File: src/rtl/slot_index_pkg.sv
// Shared definitions for the slot index encoder: the zero-counter direction
// constants and the index-width helper used by the interface and the RTL.
package slot_index_pkg;

  // Zero-counter scan direction.
  localparam int LZC_TRAILING = 0;
  localparam int LZC_LEADING  = 1;

  // Width of an index into a vector of n bits. A 1-bit vector still gets a
  // 1-bit index so that no port collapses to zero width.
  function automatic int idx_width(input int n);
    return (n <= 1) ? 1 : $clog2(n);
  endfunction

endpackage

File: src/rtl/slot_index_encoder_if.sv
// Bus bundle of the slot index encoder. The master drives the input vectors
// and valid; the slave (the encoder) returns the registered results.
interface slot_index_encoder_if
  import slot_index_pkg::*;
#(
  parameter int WIDTH = 8
);

  localparam int IDX_W = idx_width(WIDTH);

  logic             valid_i;
  logic [WIDTH-1:0] lz_in_i;
  logic [WIDTH-1:0] oh_in_i;
  logic             valid_o;
  logic [IDX_W-1:0] cnt_o;
  logic             empty_o;
  logic [IDX_W-1:0] bin_o;
  logic             oh_err_o;

  modport master (
    output valid_i, lz_in_i, oh_in_i,
    input  valid_o, cnt_o, empty_o, bin_o, oh_err_o
  );

  modport slave (
    input  valid_i, lz_in_i, oh_in_i,
    output valid_o, cnt_o, empty_o, bin_o, oh_err_o
  );

endinterface

File: src/rtl/zero_count_tree.sv
// Combinational trailing/leading zero counter built as a binary priority
// tree. Leading-zero mode mirrors the input so both modes share one
// trailing-zero tree. cnt is forced to 0 when the input is all zero.
module zero_count_tree
  import slot_index_pkg::*;
#(
  parameter int WIDTH = 8,
  parameter int MODE  = LZC_TRAILING
) (
  input  logic [WIDTH-1:0]            in_vec,
  output logic [idx_width(WIDTH)-1:0] cnt,
  output logic                        empty
);

  localparam int IDX_W = idx_width(WIDTH);
  localparam int LEAVES = 1 << IDX_W;

  logic [LEAVES-1:0] scan;
  logic              node_v   [IDX_W+1][LEAVES];
  logic [IDX_W-1:0]  node_idx [IDX_W+1][LEAVES];

  // Map the input onto the leaves: bit-reverse for leading-zero mode and
  // pad the unused leaves up to the next power of two with zeros.
  always_comb begin
    // NOTE: every combinational output gets a default before any conditional
    // assignment, otherwise unassigned paths infer latches.
    scan = '0;
    for (int i = 0; i < WIDTH; i++) begin
      scan[i] = (MODE == LZC_LEADING) ? in_vec[WIDTH-1-i] : in_vec[i];
    end
  end

  // Reduce pairs level by level; the lower child wins, and the winner's
  // side contributes one index bit per level.
  always_comb begin
    for (int l = 0; l <= IDX_W; l++) begin
      for (int i = 0; i < LEAVES; i++) begin
        node_v[l][i]   = 1'b0;
        node_idx[l][i] = '0;
      end
    end
    for (int i = 0; i < LEAVES; i++) begin
      node_v[0][i] = scan[i];
    end
    for (int l = 0; l < IDX_W; l++) begin
      for (int j = 0; j < (LEAVES >> (l + 1)); j++) begin
        node_v[l+1][j] = node_v[l][2*j] | node_v[l][2*j+1];
        if (node_v[l][2*j]) begin
          node_idx[l+1][j] = node_idx[l][2*j];
        end else begin
          node_idx[l+1][j] = node_idx[l][2*j+1] | (IDX_W'(1) << l);
        end
      end
    end
  end

  // Root of the tree; an empty input reports a count of zero.
  always_comb begin
    empty = ~node_v[IDX_W][0];
    cnt   = empty ? '0 : node_idx[IDX_W][0];
  end

endmodule

File: src/rtl/slot_index_encoder.sv
// Registered index encoder for the AXI guard tables: a configurable
// trailing/leading zero counter (first free slot) and a one-hot-to-binary
// encoder (ID match to table index), both registered once for a fixed
// 1-cycle latency.
// Optional feature: define SLOT_INDEX_ENCODER_ONEHOT_CHECK_EN to register a
// multi-hot flag on oh_err_o (and raise $error in simulation); otherwise
// oh_err_o is tied to 0.
module slot_index_encoder
  import slot_index_pkg::*;
#(
  parameter int WIDTH = 8,
  parameter int MODE  = LZC_TRAILING
) (
  input  logic                 clk_i,
  input  logic                 rst_ni,
  slot_index_encoder_if.slave  bus
);

  localparam int IDX_W = idx_width(WIDTH);

  if (WIDTH < 1 || (MODE != LZC_TRAILING && MODE != LZC_LEADING)) begin : g_bad_cfg
    $fatal(1, "slot_index_encoder: illegal WIDTH=%0d or MODE=%0d", WIDTH, MODE);
  end

  logic [IDX_W-1:0] cnt_c;
  logic             empty_c;
  logic [IDX_W-1:0] bin_c;

  zero_count_tree #(
    .WIDTH (WIDTH),
    .MODE  (MODE)
  ) u_zero_count_tree (
    .in_vec (bus.lz_in_i),
    .cnt    (cnt_c),
    .empty  (empty_c)
  );

  // One-hot to binary: OR together the index of every set bit, so a
  // multi-hot input yields a defined (if meaningless) index.
  always_comb begin
    bin_c = '0;
    for (int i = 0; i < WIDTH; i++) begin
      if (bus.oh_in_i[i]) begin
        bin_c = bin_c | IDX_W'(i);
      end
    end
  end

  // Output registers: valid follows valid_i every cycle, data only loads on
  // a valid input and otherwise holds.
  always_ff @(posedge clk_i or negedge rst_ni) begin
    // NOTE: sequential state uses non-blocking assignments so every register
    // samples pre-edge values regardless of statement order.
    if (!rst_ni) begin
      bus.valid_o <= 1'b0;
      bus.cnt_o   <= '0;
      bus.empty_o <= 1'b0;
      bus.bin_o   <= '0;
    end else begin
      bus.valid_o <= bus.valid_i;
      if (bus.valid_i) begin
        bus.cnt_o   <= cnt_c;
        bus.empty_o <= empty_c;
        bus.bin_o   <= bin_c;
      end
    end
  end

`ifdef SLOT_INDEX_ENCODER_ONEHOT_CHECK_EN
  logic oh_multi_c;

  // More than one bit set in the match vector.
  always_comb begin
    oh_multi_c = ($countones(bus.oh_in_i) > 1);
  end

  // Multi-hot flag register, loaded alongside the data registers.
  always_ff @(posedge clk_i or negedge rst_ni) begin
    if (!rst_ni) begin
      bus.oh_err_o <= 1'b0;
    end else if (bus.valid_i) begin
      bus.oh_err_o <= oh_multi_c;
    end
  end

`ifndef SYNTHESIS
  // Simulation-only report of a multi-hot match vector.
  always @(posedge clk_i) begin
    if (rst_ni && bus.valid_i) begin
      assert (!oh_multi_c)
      else $error("slot_index_encoder: oh_in_i 0x%0h is not one-hot", bus.oh_in_i);
    end
  end
`endif
`else
  assign bus.oh_err_o = 1'b0;
`endif

endmodule

File: src/flat_wrapper.sv
// flat-port wrapper written by rule: the top's interface ports become plain ports
module slot_index_encoder_flat import slot_index_pkg::*;
#(
  parameter int WIDTH = 8,
  parameter int MODE  = LZC_TRAILING
)
  (clk_i, rst_ni, bus_valid_i, bus_lz_in_i, bus_oh_in_i, bus_valid_o, bus_cnt_o, bus_empty_o, bus_bin_o, bus_oh_err_o);
  slot_index_encoder_if #(.WIDTH(WIDTH)) bus_i ();
  input  logic clk_i;
  input  logic rst_ni;
  input wire logic [$bits(bus_i.valid_i)-1:0] bus_valid_i;
  input wire logic [$bits(bus_i.lz_in_i)-1:0] bus_lz_in_i;
  input wire logic [$bits(bus_i.oh_in_i)-1:0] bus_oh_in_i;
  output wire logic [$bits(bus_i.valid_o)-1:0] bus_valid_o;
  output wire logic [$bits(bus_i.cnt_o)-1:0] bus_cnt_o;
  output wire logic [$bits(bus_i.empty_o)-1:0] bus_empty_o;
  output wire logic [$bits(bus_i.bin_o)-1:0] bus_bin_o;
  output wire logic [$bits(bus_i.oh_err_o)-1:0] bus_oh_err_o;
  assign bus_i.valid_i = bus_valid_i;
  assign bus_i.lz_in_i = bus_lz_in_i;
  assign bus_i.oh_in_i = bus_oh_in_i;
  assign bus_valid_o = bus_i.valid_o;
  assign bus_cnt_o = bus_i.cnt_o;
  assign bus_empty_o = bus_i.empty_o;
  assign bus_bin_o = bus_i.bin_o;
  assign bus_oh_err_o = bus_i.oh_err_o;
  slot_index_encoder #(.WIDTH(WIDTH), .MODE(MODE)) u_core (.clk_i(clk_i), .rst_ni(rst_ni), .bus(bus_i));
endmodule
File: config.mk
export PLATFORM = asap7
export DESIGN_NAME = slot_index_encoder_flat
export DESIGN_NICKNAME = d
export VERILOG_FILES = /design/src/rtl/slot_index_pkg.sv /design/src/rtl/slot_index_encoder_if.sv /design/src/rtl/zero_count_tree.sv /design/src/rtl/slot_index_encoder.sv /design/src/flat_wrapper.sv
export SDC_FILE = /design/constraint.sdc
export NUM_CORES = 1
export LEC_CHECK = 0
export ABC_AREA = 1
export BUFFER_PORTS_ARGS = -buffer_cell BUFx2_ASAP7_75t_R
export CAP_MARGIN = 0
export CORE_MARGIN = 0.75
export CORE_UTILIZATION = 42
export CORNER = TC
export DETAILED_ROUTE_END_ITERATION = 8
export PLACE_DENSITY_LB_ADDON = 0.12
export SYNTH_ARGS = -nofsm -noshare
export SYNTH_HDL_FRONTEND = slang
export SYNTH_SLANG_ARGS = --single-unit
export TNS_END_PERCENT = 100
File: constraint.sdc
# times in ps, capacitances in fF
create_clock -name clk_i -period 130 [get_ports clk_i]
set_clock_uncertainty 20 [all_clocks]
set_input_delay 13 -clock clk_i [delete_from_list [all_inputs] [get_ports clk_i]]
set_output_delay 13 -clock clk_i [all_outputs]
set_load 2 [all_outputs]
==> results.json, run 1 <==
{
  "status": "finished with violations",
  "violations": "setup timing",
  "postRouteAntennaNets": 0,
  "cts_tree": "done",
  "max_slew_margin_pct": 84.7,
  "synthToLayoutAreaGrowth_pct": 81.7,
  "rrSetupSlack_ps": -21,
  "dp_hpwl_um": 111,
  "ff_latch_area_um2": 3.03,
  "reg2regPathDepth": 3,
  "drc_errors": 0,
  "required_ps": 97,
  "vias": 713,
  "path_clk_slew_ps": 16,
  "final_common_cell": "BUFx2",
  "crit_family": "flip-flops",
  "wl_m2_um": 49,
  "worst_pin_slew_ps": 48.9,
  "start_util_pct": 44.6,
  "die_x_um": 5.79,
  "fp.dieArea_um2": 33.5,
  "worstReg2RegEnd": "u_core.bus.empty_o$_DFFE_PN0P_",
  "ys_seq_elements": 8,
  "ys_types": 19,
  "netlist_instances": 57,
  "crit_path_end": "bus_bin_o[1]",
  "cp-startpoint": "u_core.bus.bin_o[1]$_DFFE_PN0P_",
  "cts.sinks": 8,
  "crit-reg2reg-launch": "u_core.bus.empty_o$_DFFE_PN0P_",
  "setup.worst_path.end_class": "primary output",
  "clockRootBuffer": "BUFx2",
  "syn_area_um2": 7.71,
  "place_congestion": 0.459,
  "fillers": 81,
  "synth.avg_cell_area_um2": 0.135,
  "wl_m3_um": 79,
  "crit_slowest_cell": "DFFASRHQNx1",
  "rows": 15,
  "htreeDepth": 1,
  "synth_area_leaders": "DFFASRHQNx1, NOR2x2, NOR2x1",
  "ys_seq_area_share_pct": 39.3,
  "synth_top_area_share_pct": 39.3,
  "setup_viol": 15,
  "worst_setup_path_start_kind": "flip-flop",
  "yosys_warnings": 1,
  "crit_chain": "INVx1 > BUFx3",
  "finalPower_uw": 175,
  "fin_nets": 149,
  "vias_per_cell": 4.51,
  "peakVddDrop_mv": 5.31,
  "drv_slew": 0,
  "wl_m4_um": 16,
  "crit_buf_inv": 2,
  "whs_ps": 1.75,
  "multiInputGateArea_um2": 3.86,
  "p_leak_nw": 11.5,
  "cts_made_buffers": 3,
  "portBuffers": 25,
  "hold_class": "input port to flip-flop",
  "power_density_mw_per_mm2": 12500,
  "critical_path_depth": 2,
  "clockBufferDepth": 2,
  "maxCapViolations": 0,
  "die_h_um": 5.79,
  "critPathMaxStageDelay_ps": 62,
  "diodes": 0,
  "ios": 28,
  "drt_iter0_markers": 2,
  "totalWireLength_um": 154,
  "drtPass1Iterations": 2,
  "hold_start": "bus_lz_in_i[3]",
  "grt_pass1_wl_um": 298,
  "setup_slack_ps": -36.4,
  "cp.arrival_ps": 133,
  "grt_max_degree": 9,
  "place_worst_setup_slack_ps": -20.2,
  "critical_path.max_fanout": 2,
  "mostFrequentLayoutCells": "BUFx2, BUFx3, INVx1",
  "track_usage_pct": 6.91,
  "wl_per_cell_um": 0.975,
  "worstSetupPathType": "flip-flop to primary output",
  "yosysTopAreaCell": "DFFASRHQNx1",
  "finalCritPeriodShare_pct": 128,
  "finalHoldViolations": 0,
  "core-area_um2": 17.3,
  "grt-ovfl-total": 0,
  "max_freq_ghz": 6.01,
  "rsz0062_at_grt": "true",
  "clk_latency_ps": 37,
  "grt_pass1_vias": 808,
  "layout-drive-gt1-share_pct": 62.5,
  "fin_crit_ps": 166
}
[state kept, by name (all words and copies together), names as in the netlist]
name	count
u_core.bus.valid_o	1
u_core.bus.bin_o	3
u_core.bus.cnt_o	3
u_core.bus.empty_o	1
[metal layers]
layer / global-route usage, % / part of all wire, %
M7: 0 / 0
M5: 3.94 / 5.2
M2: 12.5 / 32
M4: 2.27 / 10
M3: 14.9 / 51
M6: 0 / 0
[area by class of cell]
| class | instances | share of cell area (%) |
|---|---|---|
| Tie cell | 9 | 2.81 |
| Clock buffer | 3 | 1.56 |
| Multi-Input combinational cell | 33 | 27.6 |
| Tap cell | 30 | 6.24 |
| Timing Repair Buffer | 63 | 35.5 |
| Sequential cell | 8 | 21.6 |
| Inverter | 12 | 4.68 |
[cell usage after synthesis]
library cell / instances
NOR2x2: 5
AO21x2: 1
BUFx2: 1
TIELOx1: 1
TIEHIx1: 1
AO21x1: 1
AND2x2: 1
OAI21x1: 4
AOI22x1: 2
INVx1: 11
DFFASRHQNx1: 8
BUFx6f: 1
NAND2x2: 2
NOR3x1: 2
AND3x1: 2
INVx8: 1
AOI21x1: 2
NAND2x1: 4
NOR2x1: 7
[worst reg2reg max path: stages (launching register included)]
cell,delay [ps]
DFFASRHQNx1,62
BUFx3,24
NOR2x1,11
AO21x2,19
[per-stage QoR]
stage | setup TNS, ps | cells | utilization, % | cell area [µm²]
2_1_floorplan | -9.24 | 64 | - | 8.05
3_3_place_gp | -98.8 | 124 | 64.8 | 11.2
3_5_place_dp | -104 | 124 | 64.8 | 11.2
4_1_cts | -333 | 157 | 80.6 | 13.9
5_1_grt | -411 | 158 | 81.1 | 14.0
6_report | -343 | 158 | 81.1 | 14.0
[where the power goes]
group | internal [mW] | switching [mW]
logic | 0.0354 | 0.0324
clock network | 0.0236 | 0.0238
registers | 0.0584 | 0.00172
[logic make-up after synthesis]
logic type      share of synthesized area, %
simple gates                            33.3
other cells                             1.13
buf+inv                                 11.0
flops                                   39.3
compound gates                          15.3
[worst min path at each step]
| stage | endpoint | slack [ps] | cells past startpoint |
|---|---|---|---|
| final | u_core.bus.cnt_o[1]$_DFFE_PN0P_ | 2 | 5 |
| after global placement | u_core.bus.bin_o[2]$_DFFE_PN0P_ | -7 | 1 |
| after global routing | u_core.bus.bin_o[1]$_DFFE_PN0P_ | 0.7 | 4 |
| after floorplan | u_core.bus.bin_o[0]$_DFFE_PN0P_ | -28 | 0 |
| after detailed placement | u_core.bus.bin_o[2]$_DFFE_PN0P_ | -6 | 1 |
| after CTS | u_core.bus.bin_o[1]$_DFFE_PN0P_ | 0.6 | 4 |
[repair_timing]
item	4_1_cts	5_1_grt
endpoints found under the setup margin	11	14
endpoints found under the hold margin	15	0
pin swaps	3	1
setup buffers	6	1
hold buffers	24	0
resized for setup	10	0
Note: power is estimated with default switching activity, not from simulation.
==> run 2, diff against run 1 <==
--- a/config.mk
+++ b/config.mk
@@ -13,6 +13,7 @@
 export CORNER = TC
 export DETAILED_ROUTE_END_ITERATION = 8
 export PLACE_DENSITY_LB_ADDON = 0.12
+export SKIP_CTS_REPAIR_TIMING = 1
 export SYNTH_ARGS = -nofsm -noshare
 export SYNTH_HDL_FRONTEND = slang
 export SYNTH_SLANG_ARGS = --single-unit
==> run 2 against run 1 <==
  * The run ends with hold timing, setup timing unresolved
  * Setup slack got worse by 2.4 ps
  * First-iteration DRC count down 50%
  * Design area decreased by 1.5%
  * Critical path type unchanged
  * Critical endpoint unchanged
  * Largest cell class unchanged
  * Largest power group unchanged
==> results.json, run 2 (synthesis results as in run 1) <==
{
  "dpl.cell_count": 124,
  "totalWireLength_um": 151,
  "rrSetupSlack_ps": -21,
  "mostFrequentLayoutCells": "BUFx2, BUFx3, INVx1",
  "stdcell_count": 153,
  "drc_errors": 0,
  "drtPass1Iterations": 3,
  "cp.arrival_ps": 136,
  "final_common_cell": "BUFx2",
  "vias": 670,
  "max_slew_margin_pct": 84.9,
  "clockRootBuffer": "BUFx2",
  "p_leak_nw": 11.4,
  "place_area_um2": 11.2,
  "maxCapViolations": 0,
  "worstReg2RegEnd": "u_core.bus.empty_o$_DFFE_PN0P_",
  "setup_viol": 14,
  "start_util_pct": 44.6,
  "grt_max_degree": 9,
  "place_congestion": 0.459,
  "finalCritPeriodShare_pct": 130,
  "fp.dieArea_um2": 33.5,
  "fin_nets": 144,
  "drv_slew": 0,
  "fillers": 85,
  "dp_hpwl_um": 111,
  "worstSetupPathType": "flip-flop to primary output",
  "setup_slack_ps": -38.8,
  "rows": 15,
  "vias_per_cell": 4.38,
  "hold_start": "bus_lz_in_i[7]",
  "critical_path.max_fanout": 2,
  "clockBufferDepth": 2,
  "rsz0062_at_grt": "true",
  "worst_pin_slew_ps": 48.3,
  "max_freq_ghz": 5.92,
  "peakVddDrop_mv": 4.97,
  "layout-drive-gt1-share_pct": 61.0,
  "die_x_um": 5.79,
  "htreeDepth": 1,
  "cts_made_buffers": 3,
  "fin_crit_ps": 169,
  "cts.sinks": 8,
  "grt_pass1_wl_um": 226,
  "whs_endpoint": "u_core.bus.cnt_o[1]$_DFFE_PN0P_",
  "drt_iter0_markers": 1,
  "reg2regPathDepth": 3,
  "status": "finished with violations",
  "required_ps": 97,
  "violations": "hold timing, setup timing",
  "grt-ovfl-total": 0,
  "synthToLayoutAreaGrowth_pct": 79.0,
  "clk_latency_ps": 37,
  "reg.largest.list": "u_core.bus.bin_o x3, u_core.bus.cnt_o x3",
  "whs_ps": -1.10,
  "die_h_um": 5.79,
  "finalHoldViolations": 2,
  "wl_per_cell_um": 0.987,
  "worst_setup_path_start_kind": "flip-flop",
  "core-area_um2": 17.3,
  "stdcell_area_um2": 13.8,
  "path_clk_slew_ps": 16,
  "track_usage_pct": 5.29,
  "ios": 28,
  "hold_depth": 5,
  "diodes": 0,
  "crit-reg2reg-launch": "u_core.bus.empty_o$_DFFE_PN0P_",
  "grt_pass1_vias": 632,
  "setup.worst_path.end_class": "primary output",
  "power_density_mw_per_mm2": 12700,
  "portBuffers": 25,
  "hold_class": "input port to flip-flop",
  "postRouteAntennaNets": 0,
  "cts_tree": "done"
}
[run 2: cell count changes in the layout (fill, tap and decap cells not counted), sizes merged]
| cell | before | now |
|---|---|---|
| BUF | 66 | 61 |
[run 2: worst max-delay path: stages (launching register included)]
cell and delay [ps]:
DFFASRHQNx1 64, INVx1 15, BUFx3 20
[run 2: final cells by class]
| class | count | area [µm²] | share of cell area [%] |
|---|---|---|---|
| sequential | 8 | 3.03 | 22.0 |
| tie | 9 | 0.394 | 2.85 |
| tap | 30 | 0.875 | 6.34 |
| timing repair buffer | 58 | 4.77 | 34.5 |
| multi-input combinational | 33 | 3.86 | 28.0 |
| inverter | 12 | 0.656 | 4.75 |
| clock buffer | 3 | 0.219 | 1.58 |
[run 2: report_power, final]
| group | switching, mW | internal [mW] | total, mW | leakage (nW) |
|---|---|---|---|---|
| Clock | 0.0240 | 0.0236 | 0.0476 | 0.205 |
| Combinational | 0.0322 | 0.0359 | 0.0681 | 9.84 |
| Sequential | 0.00174 | 0.0584 | 0.0601 | 1.40 |
[run 2: per-layer routing]
metal	track usage (%)	share of wire, %	routed length (µm)	vias to the layer above
M2	10.3	35	53	331
M7	0	0	0	-
M1	-	-	-	294
M5	4.59	6.0	9	0
M4	1.51	6.6	10	14
M6	0	0	0	0
M3	9.79	52	78	31
[run 2: how the worst max path moves through the flow]
stage | startpoint | to | slack, ps | cells after the start
2_1_floorplan | u_core.bus.cnt_o[0]$_DFFE_PN0P_ | u_core.bus.cnt_o[0]$_DFFE_PN0P_ | -5 | 3
3_3_place_gp | bus_valid_i | u_core.bus.cnt_o[0]$_DFFE_PN0P_ | -20 | 5
3_5_place_dp | bus_valid_i | u_core.bus.cnt_o[0]$_DFFE_PN0P_ | -20 | 5
4_1_cts | u_core.bus.bin_o[1]$_DFFE_PN0P_ | bus_bin_o[1] | -41 | 2
5_1_grt | u_core.bus.bin_o[1]$_DFFE_PN0P_ | bus_bin_o[1] | -43 | 2
6_report | u_core.bus.bin_o[1]$_DFFE_PN0P_ | bus_bin_o[1] | -39 | 2
[run 2: per-stage QoR]
step	hold slack, ps	total power [mW]	worst slack [ps]	utilization [%]	setup TNS (ps)
6_report	-1.10	0.176	-38.8	79.9	-346
5_1_grt	1.15	0.183	-43.0	79.9	-407
4_1_cts	-48.8	0.157	-40.8	66.1	-305
3_5_place_dp	-6.41	0.110	-20.2	64.8	-104
2_1_floorplan	-28.2	0.0868	-4.82	-	-9.24
3_3_place_gp	-6.58	0.110	-19.7	64.8	-98.8
==> run 3, diff against run 2 <==
--- a/config.mk
+++ b/config.mk
@@ -9,8 +9,9 @@
 export BUFFER_PORTS_ARGS = -buffer_cell BUFx2_ASAP7_75t_R
 export CAP_MARGIN = 0
 export CORE_MARGIN = 0.75
-export CORE_UTILIZATION = 42
+export CORE_UTILIZATION = 44
 export CORNER = TC
+export CTS_BUF_LIST = BUFx2_ASAP7_75t_R BUFx4_ASAP7_75t_R BUFx8_ASAP7_75t_R
 export DETAILED_ROUTE_END_ITERATION = 8
 export PLACE_DENSITY_LB_ADDON = 0.12
 export SKIP_CTS_REPAIR_TIMING = 1
==> run 3 against run 2 <==
  * The run ends with setup timing unresolved
  * Hold slack improved by 1.5 ps
  * Sequential power hardly changed
  * Design area decreased by 0.42%
  * Sequential cell count is the same
  * Maximum frequency grew 0.15%
  * Die area is 3.4% lower
  * Setup slack better by 0.26 ps
  * Utilization increased by 1.7 points
  * Critical endpoint unchanged
  * Largest cell class unchanged
  * Largest power group unchanged
==> results.json, run 3 (synthesis results as in run 1) <==
{
  "mostFrequentLayoutCells": "BUFx2, BUFx3, INVx1",
  "rsz0062_at_grt": "true",
  "diodes": 0,
  "rrSetupSlack_ps": -17,
  "dpl.cell_count": 123,
  "totalWireLength_um": 168,
  "finalHoldViolations": 0,
  "setup_slack_ps": -38.5,
  "crit_chain": "INVx1 > BUFx3",
  "vias": 675,
  "stdcell_count": 151,
  "layout-drive-gt1-share_pct": 60.3,
  "post-route-util_pct": 81.6,
  "core-area_um2": 16.8,
  "whs_ps": 0.351,
  "start_util_pct": 45.8,
  "wl_per_cell_um": 1.11,
  "peakVddDrop_mv": 4.15,
  "track_usage_pct": 6.09,
  "worst_setup_path_start_kind": "flip-flop",
  "crit_slowest_cell": "DFFASRHQNx1",
  "grt_pass1_vias": 598,
  "final_common_cell": "BUFx2",
  "die_h_um": 5.69,
  "htreeDepth": 1,
  "p_leak_nw": 11.4,
  "grt_pass1_wl_um": 228,
  "power_density_mw_per_mm2": 12700,
  "rows": 15,
  "setup_tns_ps": -346,
  "fillers": 78,
  "critPathMaxStageDelay_ps": 64,
  "crit-reg2reg-launch": "u_core.bus.empty_o$_DFFE_PN0P_",
  "fin_nets": 142,
  "drc_errors": 0,
  "die_x_um": 5.69,
  "setup.worst_path.end_class": "primary output",
  "status": "finished with violations",
  "reg.largest.list": "u_core.bus.bin_o x3, u_core.bus.cnt_o x3",
  "cp.arrival_ps": 136,
  "drtPass1Iterations": 2,
  "cts.sinks": 8,
  "drt_iter0_markers": 1,
  "grt_max_degree": 9,
  "drv_slew": 0,
  "finalCritPeriodShare_pct": 130,
  "fp.dieArea_um2": 32.3,
  "dp_hpwl_um": 113,
  "worst_pin_slew_ps": 36.9,
  "grt-ovfl-total": 0,
  "cts_made_buffers": 3,
  "max_slew_margin_pct": 88.5,
  "hold_depth": 5,
  "critical_path.max_fanout": 2,
  "synthToLayoutAreaGrowth_pct": 78.3,
  "cts_tree": "done",
  "clk_latency_ps": 36,
  "clockBufferDepth": 2,
  "postRouteAntennaNets": 0,
  "max_freq_ghz": 5.93,
  "whs_endpoint": "u_core.bus.cnt_o[0]$_DFFE_PN0P_",
  "fin_crit_ps": 169,
  "place_congestion": 0.466,
  "ios": 28,
  "maxCapViolations": 0,
  "path_clk_slew_ps": 15,
  "finalPower_uw": 175,
  "required_ps": 97,
  "worstSetupPathType": "flip-flop to primary output",
  "setup_viol": 13,
  "vias_per_cell": 4.47,
  "portBuffers": 25,
  "worstReg2RegEnd": "u_core.bus.empty_o$_DFFE_PN0P_",
  "reg2regPathDepth": 3,
  "clockRootBuffer": "BUFx2",
  "hold_start": "bus_lz_in_i[5]",
  "hold_class": "input port to flip-flop",
  "violations": "setup timing"
}
==> run 3: cell types whose count changed in the layout (fill, tap and decap cells not counted) <==
cell / previous run / this run
BUFx3: 17 / 13
BUFx6f: 4 / 6
==> run 3: how the worst max path moves through the flow <==
stage,start,end,slack (ps),depth (start not counted)
floorplan,u_core.bus.cnt_o[0]$_DFFE_PN0P_,u_core.bus.cnt_o[0]$_DFFE_PN0P_,-5,3
finish,u_core.bus.bin_o[1]$_DFFE_PN0P_,bus_bin_o[1],-39,2
CTS,u_core.bus.empty_o$_DFFE_PN0P_,bus_empty_o,-41,2
global placement,bus_valid_i,u_core.bus.bin_o[0]$_DFFE_PN0P_,-16,5
detailed placement,bus_valid_i,u_core.bus.bin_o[0]$_DFFE_PN0P_,-16,5
global route,u_core.bus.bin_o[1]$_DFFE_PN0P_,bus_bin_o[1],-47,2
==> run 3: report_power, final <==
part / internal [mW] / leakage (nW) / switching (mW)
clock: 0.0235 / 0.205 / 0.0225
combinational: 0.0361 / 9.80 / 0.0326
sequential: 0.0585 / 1.40 / 0.00188
==> run 3: stage by stage <==
step           setup WS [ps]  area (µm²)
2_1_floorplan          -4.82        8.05
3_3_place_gp           -15.7        11.2
3_5_place_dp           -16.1        11.2
4_1_cts                -41.3        11.4
5_1_grt                -47.4        13.7
6_report               -38.5        13.7
==> run 3: worst max-delay path: cells and delay by family (launching register included) <==
family   cells  cell delay [ps]
flops        1               64
buf+inv      2               35
==> run 3: area by class of cell <==
cell class / instances / area, µm² / share of cell area [%]
Clock buffer: 3 / 0.219 / 1.59
Inverter: 12 / 0.656 / 4.77
Multi-Input combinational cell: 33 / 3.86 / 28.1
Sequential cell: 8 / 3.03 / 22.1
Tap cell: 30 / 0.875 / 6.36
Tie cell: 9 / 0.394 / 2.86
Timing Repair Buffer: 56 / 4.71 / 34.3
==> run 3: per-layer routing <==
metal / vias up / wire, µm / GRT usage, %
M1: 290 / - / -
M2: 338 / 49 / 12.2
M3: 32 / 93 / 11.8
M4: 15 / 11 / 1.89
M5: 0 / 13 / 4.23
M6: 0 / 0 / 0
M7: - / 0 / 0
